==> src/rtl/nco_clock_gen_if.sv <==
// Bus bundle for nco_clock_gen: run request, tuning-word handshake and clock/status outputs.
// Burst ports exist only when NCO_CLOCK_GEN_BURST_EN is defined.
interface nco_clock_gen_if #(
    parameter int ACC_W = 32,
    parameter int CNT_W = 20
);
    logic             en;
    logic             cfg_valid;
    logic             cfg_ready;
    logic [ACC_W-1:0] cfg_word;
    logic             clk_out;
    logic             busy;
    logic [CNT_W-1:0] edge_count;
`ifdef NCO_CLOCK_GEN_BURST_EN
    logic [15:0]      burst_len;
    logic             burst_done;

    modport master (
        output en, cfg_valid, cfg_word, burst_len,
        input  cfg_ready, clk_out, busy, edge_count, burst_done
    );
    modport slave (
        input  en, cfg_valid, cfg_word, burst_len,
        output cfg_ready, clk_out, busy, edge_count, burst_done
    );
`else
    modport master (
        output en, cfg_valid, cfg_word,
        input  cfg_ready, clk_out, busy, edge_count
    );
    modport slave (
        input  en, cfg_valid, cfg_word,
        output cfg_ready, clk_out, busy, edge_count
    );
`endif
endinterface

==> src/rtl/nco_clock_gen.sv <==
// Phase-accumulator clock generator with glitch-free tuning-word updates on clk_sys.
// Optional burst mode (fixed edge count per run) is enabled by NCO_CLOCK_GEN_BURST_EN.
//
//  state    | meaning
//  ---------+---------------------------------------------------------------
//  ST_IDLE  | acc held at 0, clk_out low, tuning word writes go straight to inc
//  ST_RUN   | accumulating every cycle
//  ST_DRAIN | en dropped (or burst done): finish the current period, then idle
module nco_clock_gen #(
    parameter int ACC_W = 32,
    parameter int CNT_W = 20
) (
    input  logic            clk_sys,
    input  logic            rst,
    nco_clock_gen_if.slave  bus
);

    typedef enum logic [1:0] {
        ST_IDLE  = 2'd0,
        ST_RUN   = 2'd1,
        ST_DRAIN = 2'd2
    } state_t;

    localparam logic [ACC_W-1:0] HALF_WORD = {1'b1, {(ACC_W-1){1'b0}}};

    state_t           state, state_nxt;
    logic [ACC_W-1:0] acc, acc_nxt;
    logic [ACC_W-1:0] inc, inc_nxt;
    logic [ACC_W-1:0] pend_word, pend_word_nxt;
    logic             pend_flag, pend_flag_nxt;
    logic [CNT_W-1:0] edge_count;

    logic [ACC_W-1:0] sum;
    logic             carry;
    logic             run_rise;
    logic             hs;
    logic [ACC_W-1:0] word_clamped;

    logic             start_ok;
    logic             drain_lock;
    logic             burst_hit;

    assign {carry, sum}  = {1'b0, acc} + {1'b0, inc};
    assign run_rise      = sum[ACC_W-1] & ~acc[ACC_W-1];
    assign hs            = bus.cfg_valid & ~pend_flag;
    assign word_clamped  = bus.cfg_word[ACC_W-1] ? HALF_WORD : bus.cfg_word;

`ifdef NCO_CLOCK_GEN_BURST_EN
    logic [15:0] burst_rem, burst_rem_nxt;
    logic        burst_on, burst_on_nxt;
    logic        burst_drain, burst_drain_nxt;
    logic        burst_hold, burst_hold_nxt;
    logic        burst_done_q, burst_done_nxt;

    // Down-counter of edges left in the burst; terminal count is the last edge.
    assign burst_hit  = (state != ST_IDLE) && burst_on && !burst_drain && run_rise
                        && (burst_rem == 16'd1);
    assign start_ok   = ~burst_hold;
    assign drain_lock = burst_drain;
`else
    assign burst_hit  = 1'b0;
    assign start_ok   = 1'b1;
    assign drain_lock = 1'b0;
`endif

    always_ff @(posedge clk_sys or posedge rst) begin
        if (rst) begin
            state      <= ST_IDLE;
            acc        <= '0;
            inc        <= '0;
            pend_word  <= '0;
            pend_flag  <= 1'b0;
            edge_count <= '0;
        end else begin
            state     <= state_nxt;
            acc       <= acc_nxt;
            inc       <= inc_nxt;
            pend_word <= pend_word_nxt;
            pend_flag <= pend_flag_nxt;
            if (acc_nxt[ACC_W-1] & ~acc[ACC_W-1])
                edge_count <= edge_count + 1'b1;
        end
    end

    always_comb begin
        state_nxt     = state;
        acc_nxt       = acc;
        inc_nxt       = inc;
        pend_word_nxt = pend_word;
        pend_flag_nxt = pend_flag;

        case (state)
            ST_IDLE: begin
                acc_nxt = '0;
                if (hs)
                    inc_nxt = word_clamped;
                if (bus.en && start_ok)
                    state_nxt = ST_RUN;
            end
            ST_RUN: begin
                acc_nxt = sum;
                if (burst_hit || !bus.en)
                    state_nxt = ST_DRAIN;
            end
            ST_DRAIN: begin
                if (bus.en && !drain_lock && !burst_hit) begin
                    state_nxt = ST_RUN;
                    acc_nxt   = sum;
                end else if (carry) begin
                    state_nxt = ST_IDLE;
                    acc_nxt   = '0;
                end else begin
                    acc_nxt = sum;
                end
            end
            default: begin
                state_nxt = ST_IDLE;
                acc_nxt   = '0;
            end
        endcase

        // Word changes only land on a carry so every period is whole.
        if (state != ST_IDLE) begin
            if (carry && pend_flag) begin
                inc_nxt       = pend_word;
                pend_flag_nxt = 1'b0;
            end
            if (hs) begin
                if (state_nxt == ST_IDLE) begin
                    inc_nxt       = word_clamped;
                    pend_flag_nxt = 1'b0;
                end else begin
                    pend_word_nxt = word_clamped;
                    pend_flag_nxt = 1'b1;
                end
            end
        end
    end

`ifdef NCO_CLOCK_GEN_BURST_EN
    always_ff @(posedge clk_sys or posedge rst) begin
        if (rst) begin
            burst_rem    <= '0;
            burst_on     <= 1'b0;
            burst_drain  <= 1'b0;
            burst_hold   <= 1'b0;
            burst_done_q <= 1'b0;
        end else begin
            burst_rem    <= burst_rem_nxt;
            burst_on     <= burst_on_nxt;
            burst_drain  <= burst_drain_nxt;
            burst_hold   <= burst_hold_nxt;
            burst_done_q <= burst_done_nxt;
        end
    end

    always_comb begin
        burst_rem_nxt   = burst_rem;
        burst_on_nxt    = burst_on;
        burst_drain_nxt = burst_drain;
        burst_hold_nxt  = burst_hold;
        burst_done_nxt  = 1'b0;

        if (!bus.en)
            burst_hold_nxt = 1'b0;

        if (state == ST_IDLE && state_nxt == ST_RUN) begin
            burst_rem_nxt   = bus.burst_len;
            burst_on_nxt    = (bus.burst_len != 16'd0);
            burst_drain_nxt = 1'b0;
        end else if (state != ST_IDLE && burst_on && !burst_drain && run_rise) begin
            burst_rem_nxt = burst_rem - 16'd1;
            if (burst_hit) begin
                burst_drain_nxt = 1'b1;
                burst_hold_nxt  = 1'b1;
            end
        end

        if (state != ST_IDLE && state_nxt == ST_IDLE) begin
            burst_drain_nxt = 1'b0;
            burst_done_nxt  = burst_drain;
        end
    end

    assign bus.burst_done = burst_done_q;
`endif

    assign bus.cfg_ready  = ~pend_flag;
    assign bus.clk_out    = acc[ACC_W-1];
    assign bus.busy       = (state != ST_IDLE);
    assign bus.edge_count = edge_count;

endmodule

==> src/flat_wrapper.sv <==
// flat-port wrapper written by rule: the top's interface ports become plain ports
module nco_clock_gen_flat 
#(
    parameter int ACC_W = 32,
    parameter int CNT_W = 20
)
  (clk_sys, rst, bus_en, bus_cfg_valid, bus_cfg_word, bus_cfg_ready, bus_clk_out, bus_busy, bus_edge_count);
  nco_clock_gen_if #(.ACC_W(ACC_W), .CNT_W(CNT_W)) bus_i ();
  input  logic clk_sys;
  input  logic rst;
  input wire logic [$bits(bus_i.en)-1:0] bus_en;
  input wire logic [$bits(bus_i.cfg_valid)-1:0] bus_cfg_valid;
  input wire logic [$bits(bus_i.cfg_word)-1:0] bus_cfg_word;
  output wire logic [$bits(bus_i.cfg_ready)-1:0] bus_cfg_ready;
  output wire logic [$bits(bus_i.clk_out)-1:0] bus_clk_out;
  output wire logic [$bits(bus_i.busy)-1:0] bus_busy;
  output wire logic [$bits(bus_i.edge_count)-1:0] bus_edge_count;
  assign bus_i.en = bus_en;
  assign bus_i.cfg_valid = bus_cfg_valid;
  assign bus_i.cfg_word = bus_cfg_word;
  assign bus_cfg_ready = bus_i.cfg_ready;
  assign bus_clk_out = bus_i.clk_out;
  assign bus_busy = bus_i.busy;
  assign bus_edge_count = bus_i.edge_count;
  nco_clock_gen #(.ACC_W(ACC_W), .CNT_W(CNT_W)) u_core (.clk_sys(clk_sys), .rst(rst), .bus(bus_i));
endmodule
==> config.mk <==
export PLATFORM = asap7
export DESIGN_NAME = nco_clock_gen_flat
export DESIGN_NICKNAME = d
export VERILOG_FILES = /design/src/rtl/nco_clock_gen_if.sv /design/src/rtl/nco_clock_gen.sv /design/src/flat_wrapper.sv
export SDC_FILE = /design/constraint.sdc
export NUM_CORES = 1
export LEC_CHECK = 0
export BUFFER_PORTS_ARGS = -buffer_cell BUFx2_ASAP7_75t_R
export CORE_MARGIN = 0.75
export CORE_UTILIZATION = 51
export CORNER = BC
export DETAILED_ROUTE_END_ITERATION = 10
export PLACE_DENSITY = 0.75
export SLEW_MARGIN = 10
export SYNTH_ARGS = -nofsm -noshare
export SYNTH_HDL_FRONTEND = slang
export SYNTH_SLANG_ARGS = --single-unit
==> constraint.sdc <==
# times in ps, capacitances in fF
create_clock -name clk_sys -period 700 [get_ports clk_sys]
set_input_delay 70 -clock clk_sys [delete_from_list [all_inputs] [get_ports clk_sys]]
set_output_delay 70 -clock clk_sys [all_outputs]
set_load 2 [all_outputs]
# [Word-level counts from Yosys, hierarchy flattened]
# Index checks and enable logic that the tools add are counted.
# Widths: inputs -> output; s select.
[totals] out_inout_bits=23 word_cells=40 register_bits=119
[op_classes] reduce_logical=7 addsub=2 mux=18 n_bitwise=5 n_eq_ne=2
[ops] operator="$mux 32" n=9
[ops] operator="$pmux 32 s2" n=1
[ops] operator="$add 32x32->33" n=1
[ops] operator="$add 20x1->20 const B" n=1
[ops] operator="$mux 2" n=4
[ops] operator="$pmux 2 s3" n=1
[ops] operator="$logic_not 2->1" n=2
[ops] operator="$reduce_bool 2->1" n=2
[ops] operator="$mux 1" n=3
[ops] operator="$not 1->1" n=3
[ops] operator="$reduce_and 3->1" n=1
[ops] operator="$and 1x1->1" n=2
[ops] operator="$eq 2x1->1 const B" n=1
[ops] operator="$eq 2x2->1 const B" n=1
[ops] operator="$reduce_and 2->1" n=1
[ops] operator="$logic_and 1x1->1" n=1

# [Logic depth before layout (Yosys ltp)]
# Gate-level depths: netlist of run 1.
[logic_depth] ltp_word=8 ltp_mapped=12 ltp_nobuf=11

# [Worst setup path before layout of run 1]
# OpenSTA, ideal clock, no wires.
[synth_path] path_kind="reg2reg" start="register u_core.inc[0]" end="register u_core.inc[20]" stages_incl_launch_ff=13 arrival_time_ps=302.5 setup_ps=15.0 path_slack_ps=382.6 synth_period_minus_slack_ps=317.4 path_cell_list="DFFASRHQNx1 > NOR2x1 > FAx1 > MAJx2 > OAI21x1 > AO211x2 > AO211x2 > NAND3x1 > OA211x2 > NOR2x1 > BUFx2 > AO32x1 > AO32x1"
[synth_via] elab_chain_len=8
[synth_lines] element="start: declaration" line_no="nco_clock_gen.sv:28" source="logic [ACC_W-1:0] inc, inc_nxt;"
[synth_lines] element="start signal: assignment" line_no="nco_clock_gen.sv:77" source="inc <= inc_nxt;"
[synth_lines] element="$add 32x32->33 *" line_no="nco_clock_gen.sv:43" source="assign {carry, sum} = {1'b0, acc} + {1'b0, inc};"
[synth_lines] element="$mux 2" line_no="nco_clock_gen.sv:109" source="end else if (carry) begin"
[synth_lines] element="$mux 2" line_no="nco_clock_gen.sv:106" source="if (bus.en && !drain_lock && !burst_hit) begin"
[synth_lines] element="$pmux 2 s3" line_no="nco_clock_gen.sv:92" source="case (state)"
[synth_lines] element="$logic_not 2->1" line_no="nco_clock_gen.sv:129" source="if (state_nxt == ST_IDLE) begin"
[synth_lines] element="$mux 32" line_no="nco_clock_gen.sv:129"
[synth_lines] element="$mux 32 *" line_no="nco_clock_gen.sv:128" source="if (hs) begin"
[synth_lines] element="$mux 32 *" line_no="nco_clock_gen.sv:123" source="if (state != ST_IDLE) begin"
[synth_lines] element="named net u_core.inc_nxt[20]" line_no="nco_clock_gen.sv:28"
# Mark *: on every way through the listed nets, which the timed path passes. The rest lies on a longest branch.
# A chain may end at the register's enable or synchronous reset.

# [Final worst setup path of run 1]
[layout_path] start="register u_core.inc[0]" end="register u_core.inc[5]"
# The elaborated chain is that of the path after synthesis.

==> reports/summary.txt, run 1 <==
status: completed
# Max-Cap Violations: 0
Post-route DRC: 0
grt ovf: 0
drt pass-1 iters: 3
Synth cell types: 38
sequential fraction of the synthesis area: 39.1%
asr flop ratio synth: 100%
Hold Slack: 17.6 ps
crit path capture type: flop
Area Growth Syn to Fin: 13.4%
Avg Inst Size Synth: 0.147 sq um
CP Launch Type: flop
final worst path period share: 68.4%
placement row count: 55
crit path kind: flop to flop
Die ar.: 274 sq um
routed length on M2: 864 um
share of cells above drive strength 1: 36.1%
fmax: 2090 MHz
top_reg_cell synth: DFFASRHQNx1
Multi-input gate area: 65.1 sq um
Final Setup Violations: 0
Diodes inserted: 0
#FFs+latches synth: 119
CTS Buf Count: 17
M4 wire length: 167 um
crit path max fanout: 33
first-pass GRT wire length: 3540 um
pin count of the biggest net entering global routing: 71
number of global-route vias before repair: 7090
Syn Inst Count: 783
setup repair after global routing missed its margin: false
Final Hold Vio Count: 0
via count: 7887
HPWL Detailed: 1480 um
post-place setup slack: 224 ps
post-route ant nets: 0
Syn. warnings: 1
relative slew slack: 27.7%
I/O pin count: 59
Final Skew: 4.94 ps
CTS HTree Levels: 4
IO buf count: 58
setup ws final: 221 ps
Iter 0 DRT Violations: 191
cts hold-fix bufs: 0
WL/cell: 2.07 um
Via density: 7.41
CTS sink cnt: 119
TNS Setup: 0 ps
clock buffer depth: 2
Leak: 71.7 nW
Power per Cell Area: 15100 nW/um^2
GPL Wtd Cong: 0.578
GRT Total Usage: 9.83%
Die Y: 16.5 um
min-delay worst type: primary input to flop
CP required: 746 ps
Routed WL: 2200 um
WP data arrival: 525 ps
# fillers: 1140
nets: 978
Setup Buffers After CTS: 0
Post-Syn Area: 115 sq um
commonest non-fill, non-tap cells in the layout: 119 x DFFASRHQNx1, 119 x TIEHIx1, 86 x AND2x2, 67 x NAND2x1, 58 x BUFx2
M3 wire len: 1120 um
measured slew at the worst slew-check pin: 231 ps
Final Slew Violations: 0
fin crit period: 479 ps
Worst-Skew Late Latency: 64 ps
core box area: 223 sq um
post-CTS resize count: 0
Initial Util: 51.8%
CTS Root Cell: BUFx4
peak supply drop: 4.83 mV
flip-flop and latch area: 45.1 sq um
die width: 16.5 um
clk slew on worst S/H paths: 12 ps
CTS tree: done
final timing paths:
kind / startpoint / end / slack, ps / cells past startpoint
worst max-delay path: u_core.inc[0] / u_core.inc[5] / 221 / 12
worst min-delay path: bus_en / u_core.state[1] / 18 / 2
worst max register to register: u_core.inc[0] / u_core.inc[5] / 221 / 12
worst min register to register: u_core.pend_word[9] / u_core.pend_word[9] / 38 / 1
max in group asynchronous: rst / u_core.acc[27] / 556 / 3
min in group asynchronous: rst / u_core.inc[1] / 23 / 2
flip-flops by register name, summed over array words and instances, names as in the netlist:
register	count
u_core.acc	32
u_core.bus.edge_count	20
u_core.inc	32
u_core.pend_flag	1
u_core.pend_word	32
u_core.state	2
cell families (layout without fill, tap and decap cells):
logic type	count (synthesis)	after routing	share of synthesized area, %
simple gates	264	264	20.6
buf+inv	84	137	4.46
fa+ha+maj	25	25	2.91
xor+xnor	84	84	11.8
compound gates	206	206	21.1
other cells	1	119	0.0379
flops	119	119	39.1
power by group:
group	total, mW	internal [mW]	leakage (nW)	switching, mW
Combinational	1.15	0.641	53.5	0.511
Clock	0.290	0.159	4.50	0.131
Sequential	0.539	0.406	13.7	0.132
per-layer routing:
metal  GRT usage (%)  up-vias  share of wire, %
M7                 0        -                 0
M6                 0        0                 0
M5              2.30        0               2.1
M4              2.16       62               7.6
M3              20.1      433                51
M2              23.6     4494                39
M1                 -     2898                 -
per-stage QoR:
step / total power, mW / util [%] / std cells / area (sq um)
after floorplan: 1.60 / - / 901 / 121
after global routing: 2.05 / 58.7 / 1064 / 131
after detailed placement: 1.69 / 56.1 / 1031 / 125
after CTS: 1.98 / 58.6 / 1063 / 131
final: 1.98 / 58.7 / 1064 / 131
after global placement: 1.68 / 56.1 / 1031 / 125
synthesized netlist by cell type (all sizes together), types with 29 or more instances:
| cell type | instances | area [sq um] |
|---|---|---|
| XOR2 | 40 | 6.43 |
| DFFASRHQN | 119 | 45.1 |
| AOI22 | 30 | 4.37 |
| AND2 | 86 | 7.52 |
| XNOR2 | 44 | 7.19 |
| AND3 | 38 | 3.32 |
| INV | 40 | 1.75 |
| NAND2 | 68 | 6.01 |
| AOI21 | 34 | 3.97 |
| AO22 | 29 | 3.81 |
| BUF | 44 | 3.40 |
| AO21 | 48 | 4.20 |
final cells by class:
class	count	area share, %
Multi-Input combinational cell	579	49.7
Sequential cell	119	34.5
Tie cell	119	3.98
Timing Repair Buffer	65	3.74
Clock inverter	14	1.52
Tap cell	110	2.45
Inverter	40	1.36
Clock buffer	18	2.75
critical path, stage by stage, from the launching register on:
cell and delay, ps:
DFFASRHQNx1 53, NOR2x1 15, FAx1 23, MAJx2 26
OAI21x1 16, AO211x2 30, AO211x2 29, NAND3x1 13
OA211x2 34, NOR2x1 63, OAI21x1 86, BUFx3 49
AOI22x1 15
(Power assumes the default switching activity.)
==> inputs of run 2 (changes only) <==
--- a/config.mk
+++ b/config.mk
@@ -10,7 +10,7 @@
 export CORE_UTILIZATION = 51
 export CORNER = BC
 export DETAILED_ROUTE_END_ITERATION = 10
-export PLACE_DENSITY = 0.75
+export PLACE_DENSITY = 0.78
 export SLEW_MARGIN = 10
 export SYNTH_ARGS = -nofsm -noshare
 export SYNTH_HDL_FRONTEND = slang
==> constraint.sdc (replaced) <==
# times in ps, capacitances in fF
create_clock -name clk_sys -period 433 [get_ports clk_sys]
set_input_delay 43.3 -clock clk_sys [delete_from_list [all_inputs] [get_ports clk_sys]]
set_output_delay 43.3 -clock clk_sys [all_outputs]
set_load 2 [all_outputs]
==> run 2 against run 1 <==
Compared with the run above:
- routed wire length is 1.0% higher
- via count is 0.42% higher
- maximum frequency is 30% higher
- largest power group unchanged
- register-to-register slack worse by 160 ps
==> reports/summary.txt, run 2 (same netlist as run 1, synthesis figures left out) <==
status: completed (unchanged)
relative slew slack: 48.2% (was 27.7%)
Initial Util: 51.8% (unchanged)
setup repair after global routing missed its margin: false (unchanged)
Routed WL: 2220 um (was 2200 um)
M4 wire length: 192 um (was 167 um)
commonest non-fill, non-tap cells in the layout: 119 x DFFASRHQNx1, 119 x TIEHIx1, 86 x AND2x2, 67 x NAND2x1, 63 x BUFx2 (was 119 x DFFASRHQNx1, 119 x TIEHIx1, 86 x AND2x2, 67 x NAND2x1, 58 x BUFx2)
Final Slew Violations: 0 (unchanged)
fmax: 2720 MHz (was 2090 MHz)
Die ar.: 274 sq um (unchanged)
Area Growth Syn to Fin: 13.7% (was 13.4%)
min-delay worst type: primary input to async pin (was primary input to flop)
WP data arrival: 413 ps (was 525 ps)
die width: 16.5 um (unchanged)
measured slew at the worst slew-check pin: 166 ps (was 231 ps)
# Max-Cap Violations: 0 (unchanged)
via count: 7920 (was 7887)
clk slew on worst S/H paths: 13 ps (was 12 ps)
crit path kind: flop to flop (unchanged)
CP Launch Type: flop (unchanged)
P_sw: 1.24 mW (was 0.775 mW)
post-place setup slack: 74.0 ps (was 224 ps)
Tot Pwr: 3.22 mW (was 1.98 mW)
flip-flop and latch area: 45.1 sq um (unchanged)
crit path capture type: flop (unchanged)
share of cells above drive strength 1: 36.6% (was 36.1%)
combinational share of power: 57.9% (was 58.2%)
nets: 986 (was 978)
Reg power frac: 27.1% (was 27.2%)
setup ws final: 65.5 ps (was 221 ps)
CP cell instances: NOR2x1 -> FAx1 -> MAJx2 -> OAI21x1 -> AO211x2 -> AO211x2 -> NAND3x1 -> OA211x2 -> NOR2x1 -> OAI21x1 -> BUFx3 -> AOI22x1 (unchanged)
M4 Usage GRT: 2.40% (was 2.16%)
post-route ant nets: 0 (unchanged)
number of global-route vias before repair: 7500 (was 7090)
I/O pin count: 59 (unchanged)
routed length on M2: 827 um (was 864 um)
drt pass-1 iters: 4 (was 3)
grt ovf: 0 (unchanged)
grt M2 use: 23.5% (was 23.6%)
fraction of power spent switching nets: 38.3% (was 39.1%)
post-CTS resize count: 0 (unchanged)
TNS Setup: 0 ps (unchanged)
GRT Total Usage: 10.0% (was 9.83%)
CTS HTree Levels: 4 (unchanged)
WL/cell: 2.07 um (about the same)
# fillers: 1146 (was 1140)
core box area: 223 sq um (unchanged)
first-pass GRT wire length: 3630 um (was 3540 um)
pin count of the biggest net entering global routing: 84 (was 71)
Final Hold Vio Count: 0 (unchanged)
HPWL Detailed: 1540 um (was 1480 um)
R2R Setup Slk: 66 ps (was 221 ps)
Final Skew: 4.89 ps (was 4.94 ps)
CTS sink cnt: 119 (unchanged)
Pint: 1.99 mW (was 1.21 mW)
FF-to-FF path depth: 12 (unchanged)
clock share of power: 15.0% (was 14.6%)
CTS tree: done (unchanged)
M3 wire len: 1160 um (was 1120 um)
Post-route DRC: 0 (unchanged)
Multi-input gate area: 65.1 sq um (unchanged)
slowest CP cell: DFFASRHQNx1 (was OAI21x1)
crit path max fanout: 18 (was 33)
fin crit period: 367 ps (was 479 ps)
CTS Buf Count: 17 (unchanged)
Power per Cell Area: 24600 nW/um^2 (was 15100 nW/um^2)
IO buf count: 58 (unchanged)
Via density: 7.39 (was 7.41)
clock buffer depth: 2 (unchanged)
GPL Wtd Cong: 0.559 (was 0.578)
M3 Usage GRT: 21.1% (was 20.1%)
Die Y: 16.5 um (unchanged)
biggest regs: u_core.acc (32), u_core.inc (32), u_core.pend_word (32) (unchanged)
final worst path period share: 84.9% (was 68.4%)
CTS Root Cell: BUFx4 (unchanged)
peak supply drop: 7.03 mV (was 4.83 mV)
CP peak stage delay: 53 ps (was 86 ps)
Diodes inserted: 0 (unchanged)
Iter 0 DRT Violations: 150 (was 191)
GR peak layer: M2 (unchanged)
placement row count: 55 (unchanged)
CP required: 479 ps (was 746 ps)
Worst-Skew Late Latency: 63 ps (was 64 ps)
Final Setup Violations: 0 (unchanged)
Leak: 72.7 nW (was 71.7 nW)
run 2: area by class of cell:
cell class	instances	share of cell area [%]
clock buffers	23	3.34
clock inverters	9	0.589
inverters	40	1.36
multi-input cells	579	49.6
flip-flops and latches	119	34.4
well taps	110	2.44
tie cells	119	3.97
repair buffers	73	4.32
run 2: worst max-delay path, delay by kind of cell, from the launching register on:
family          cells  cell delay [ps]
compound gates      6              139
fa+ha+maj           2               47
buf+inv             1               35
flops               1               53
simple gates        3               65
run 2: worst paths after layout:
check                               startpoint                  end
setup / recovery                 u_core.inc[0]       u_core.inc[14]
hold / removal                             rst  u_core.pend_word[1]
setup reg to reg                 u_core.inc[0]       u_core.inc[14]
hold reg to reg            u_core.pend_word[1]  u_core.pend_word[1]
max in group asynchronous                  rst       u_core.inc[21]
min in group clk_sys                    bus_en      u_core.state[1]
run 2: metrics by stage:
step / instances / cell area [sq um] / utilization [%] / hold WS, ps
after floorplan: 901 / 121 / - / 37.2
after global placement: 1037 / 126 / 56.4 / 38.2
after detailed placement: 1037 / 126 / 56.4 / 38.7
after CTS: 1072 / 131 / 58.9 / 4.76
after global routing: 1072 / 131 / 58.9 / 2.91
final: 1072 / 131 / 58.9 / 4.74
run 2: power by group through the flow:
| stage | sequential, mW | combinational (mW) | clock (mW) |
|---|---|---|---|
| 3_3_place_gp | 0.877 | 1.85 | 0 |
| 3_5_place_dp | 0.880 | 1.86 | 0 |
| 2_1_floorplan | 0.829 | 1.76 | 0 |
| 6_report | 0.873 | 1.87 | 0.484 |
| 5_1_grt | 0.888 | 1.94 | 0.499 |
| 4_1_cts | 0.873 | 1.86 | 0.485 |
run 2: routing by layer:
layer,part of all wire [%],vias to the layer above
M1,-,2916
M2,37,4496
M3,52,445
M4,8.6,63
M5,1.6,0
M6,0,0
M7,0,-
run 2: what timing repair did:
action	CTS	global route
endpoints found under the hold margin	20	0
setup buffers	0	0
setup endpoints to repair	0	0
hold buffers	3	0
==> inputs of run 3 (changes only) <==
==> constraint.sdc (replaced) <==
# times in ps, capacitances in fF
create_clock -name clk_sys -period 330 [get_ports clk_sys]
set_input_delay 33 -clock clk_sys [delete_from_list [all_inputs] [get_ports clk_sys]]
set_output_delay 33 -clock clk_sys [all_outputs]
set_load 2 [all_outputs]
==> run 3 against run 2 <==
Compared with the run above:
- global-route usage is 0.19 points lower
- combinational power is 37% higher
- power is 33% higher
- utilization is 1.4 points higher
- cell count is 3.1% higher
==> reports/summary.txt, run 3 (same netlist as run 1, synthesis figures left out) <==
GPL Wtd Cong: 0.571 (was 0.559)
die width: 16.5 um (unchanged)
min-delay worst type: primary input to flop (was primary input to async pin)
Hold Slack: 1.59 ps (was 4.74 ps)
IO buf count: 58 (unchanged)
final worst path period share: 98.9% (was 84.9%)
Final Hold Vio Count: 0 (unchanged)
via count: 8021 (was 7920)
pin count of the biggest net entering global routing: 71 (was 84)
kind of cell adding the most delay to the critical path: compound AO/OA/AOI/OAI gates (unchanged)
WL/cell: 1.99 um (was 2.07 um)
Power per Cell Area: 31900 nW/um^2 (was 24600 nW/um^2)
Routed WL: 2200 um (was 2220 um)
Leak: 75.4 nW (was 72.7 nW)
I/O pin count: 59 (unchanged)
Final Slew Violations: 0 (unchanged)
CTS sink cnt: 119 (unchanged)
setup repair after global routing missed its margin: true (was false)
number of global-route vias before repair: 7405 (was 7500)
crit path kind: flop to flop (unchanged)
CP required: 374 ps (was 479 ps)
CTS Buf Count: 17 (unchanged)
share of cells above drive strength 1: 38.8% (was 36.6%)
M4 wire length: 188 um (was 192 um)
CP cell instances: INVx1 -> FAx1 -> MAJx2 -> OAI21x1 -> AO211x2 -> AO211x2 -> NAND3x1 -> OA211x2 -> AOI21x1 -> OAI21x1 -> BUFx10 -> AOI22x1 (was NOR2x1 -> FAx1 -> MAJx2 -> OAI21x1 -> AO211x2 -> AO211x2 -> NAND3x1 -> OA211x2 -> NOR2x1 -> OAI21x1 -> BUFx3 -> AOI22x1)
Final Setup Violations: 0 (unchanged)
biggest regs: u_core.acc (32), u_core.inc (32), u_core.pend_word (32) (unchanged)
HPWL Detailed: 1540 um (about the same)
Die ar.: 274 sq um (unchanged)
GRT Total Usage: 9.83% (was 10.0%)
Stages on worst setup path: 12 (unchanged)
routed length on M2: 826 um (was 827 um)
CP Buf/Inv Count: 2 (was 1)
Area Growth Syn to Fin: 16.5% (was 13.7%)
peak supply drop: 10.0 mV (was 7.03 mV)
core box area: 223 sq um (unchanged)
crit path max fanout: 16 (was 18)
first-pass GRT wire length: 3570 um (was 3630 um)
commonest non-fill, non-tap cells in the layout: 119 x DFFASRHQNx1, 119 x TIEHIx1, 86 x AND2x2, 75 x BUFx2, 67 x NAND2x1 (was 119 x DFFASRHQNx1, 119 x TIEHIx1, 86 x AND2x2, 67 x NAND2x1, 63 x BUFx2)
Post-route DRC: 0 (unchanged)
CP peak stage delay: 49 ps (was 53 ps)
FF-to-FF path depth: 12 (unchanged)
crit path capture type: flop (unchanged)
CTS HTree Levels: 4 (unchanged)
Final Skew: 5.42 ps (was 4.89 ps)
clk slew on worst S/H paths: 12 ps (was 13 ps)
clock buffer depth: 2 (unchanged)
worst hold path cell count: 4
relative slew slack: 40.2% (was 48.2%)
fmax: 3060 MHz (was 2720 MHz)
CTS tree: done (unchanged)
Diodes inserted: 0 (unchanged)
WP data arrival: 371 ps (was 413 ps)
grt ovf: 0 (unchanged)
Via density: 7.26 (was 7.39)
Iter 0 DRT Violations: 146 (was 150)
Tot Pwr: 4.29 mW (was 3.22 mW)
nets: 1019 (was 986)
placement row count: 55 (unchanged)
Finished Cell Area: 134 sq um (was 131 sq um)
measured slew at the worst slew-check pin: 191 ps (was 166 ps)
M3 wire len: 1130 um (was 1160 um)
fin crit period: 326 ps (was 367 ps)
CP Launch Type: flop (unchanged)
Die Y: 16.5 um (unchanged)
drt pass-1 iters: 4 (unchanged)
placed cell area: 128 sq um (was 126 sq um)
CTS Root Cell: BUFx4 (unchanged)
Initial Util: 51.8% (unchanged)
slowest CP cell: DFFASRHQNx1 (unchanged)
status: completed (unchanged)
post-route ant nets: 0 (unchanged)
# Max-Cap Violations: 0 (unchanged)
Worst-Skew Late Latency: 63 ps (about the same)
[run 3: changes by cell type in the layout (fill, tap and decap cells not counted), moves of 2 or more]
cell    change
BUFx3      +13
BUFx10      +2
BUFx6f      +3
INVx5       +2
BUFx12      -2
BUFx2      +12
[run 3: metrics by stage]
| step | cells | setup TNS, ps | worst slack (ps) | util, % |
|---|---|---|---|---|
| floorplan | 901 | 0 | 12.6 | - |
| detailed placement | 1053 | 0 | 7.38 | 57.2 |
| CTS | 1100 | 0 | 3.11 | 60.0 |
| global route | 1105 | -6.18 | -1.69 | 60.3 |
| global placement | 1053 | 0 | 10.9 | 57.2 |
| finish | 1105 | 0 | 3.59 | 60.3 |
[run 3: per-layer routing]
metal | track usage (%) | vias to the layer above | share of wire, %
M1 | - | 2982 | -
M2 | 22.6 | 4490 | 38
M3 | 20.7 | 477 | 52
M4 | 2.27 | 72 | 8.6
M5 | 2.42 | 0 | 2.1
M6 | 0 | 0 | 0
M7 | 0 | - | 0
[run 3: path summary, 6_finish.rpt]
| kind | slack, ps | startpoint | to |
|---|---|---|---|
| setup / recovery | 4 | u_core.inc[1] | u_core.inc[23] |
| hold / removal | 2 | bus_cfg_word[10] | u_core.pend_word[10] |
| setup reg to reg | 4 | u_core.inc[1] | u_core.inc[23] |
| hold reg to reg | 38 | u_core.pend_word[5] | u_core.pend_word[5] |
| max in group asynchronous | 252 | rst | u_core.acc[19] |
| min in group asynchronous | 3 | rst | u_core.pend_word[0] |
[run 3: layout make-up]
cell class | count | area [sq um]
sequential | 119 | 45.1
clock inverter | 12 | 1.30
fill | 1149 | 88.5
tap | 110 | 3.21
tie | 119 | 5.21
timing repair buffer | 106 | 8.79
clock buffer | 20 | 3.95
multi-input combinational | 579 | 65.1
inverter | 40 | 1.78
[run 3: power by group]
part	internal, mW	switching, mW
logic	1.43	1.14
registers	0.862	0.247
clock network	0.357	0.262
[run 3: what timing repair did]
item | CTS | global route
resized for setup | 0 | 6
hold buffers | 15 | 2
endpoints found under the setup margin | 0 | 43
hold endpoints to repair | 20 | 2
setup buffers | 0 | 2
[run 3: tightest hold or removal path: stages]
cell and delay (ps):
BUFx2 11, NAND2x1 8, AND3x1 18, AOI21x1 6
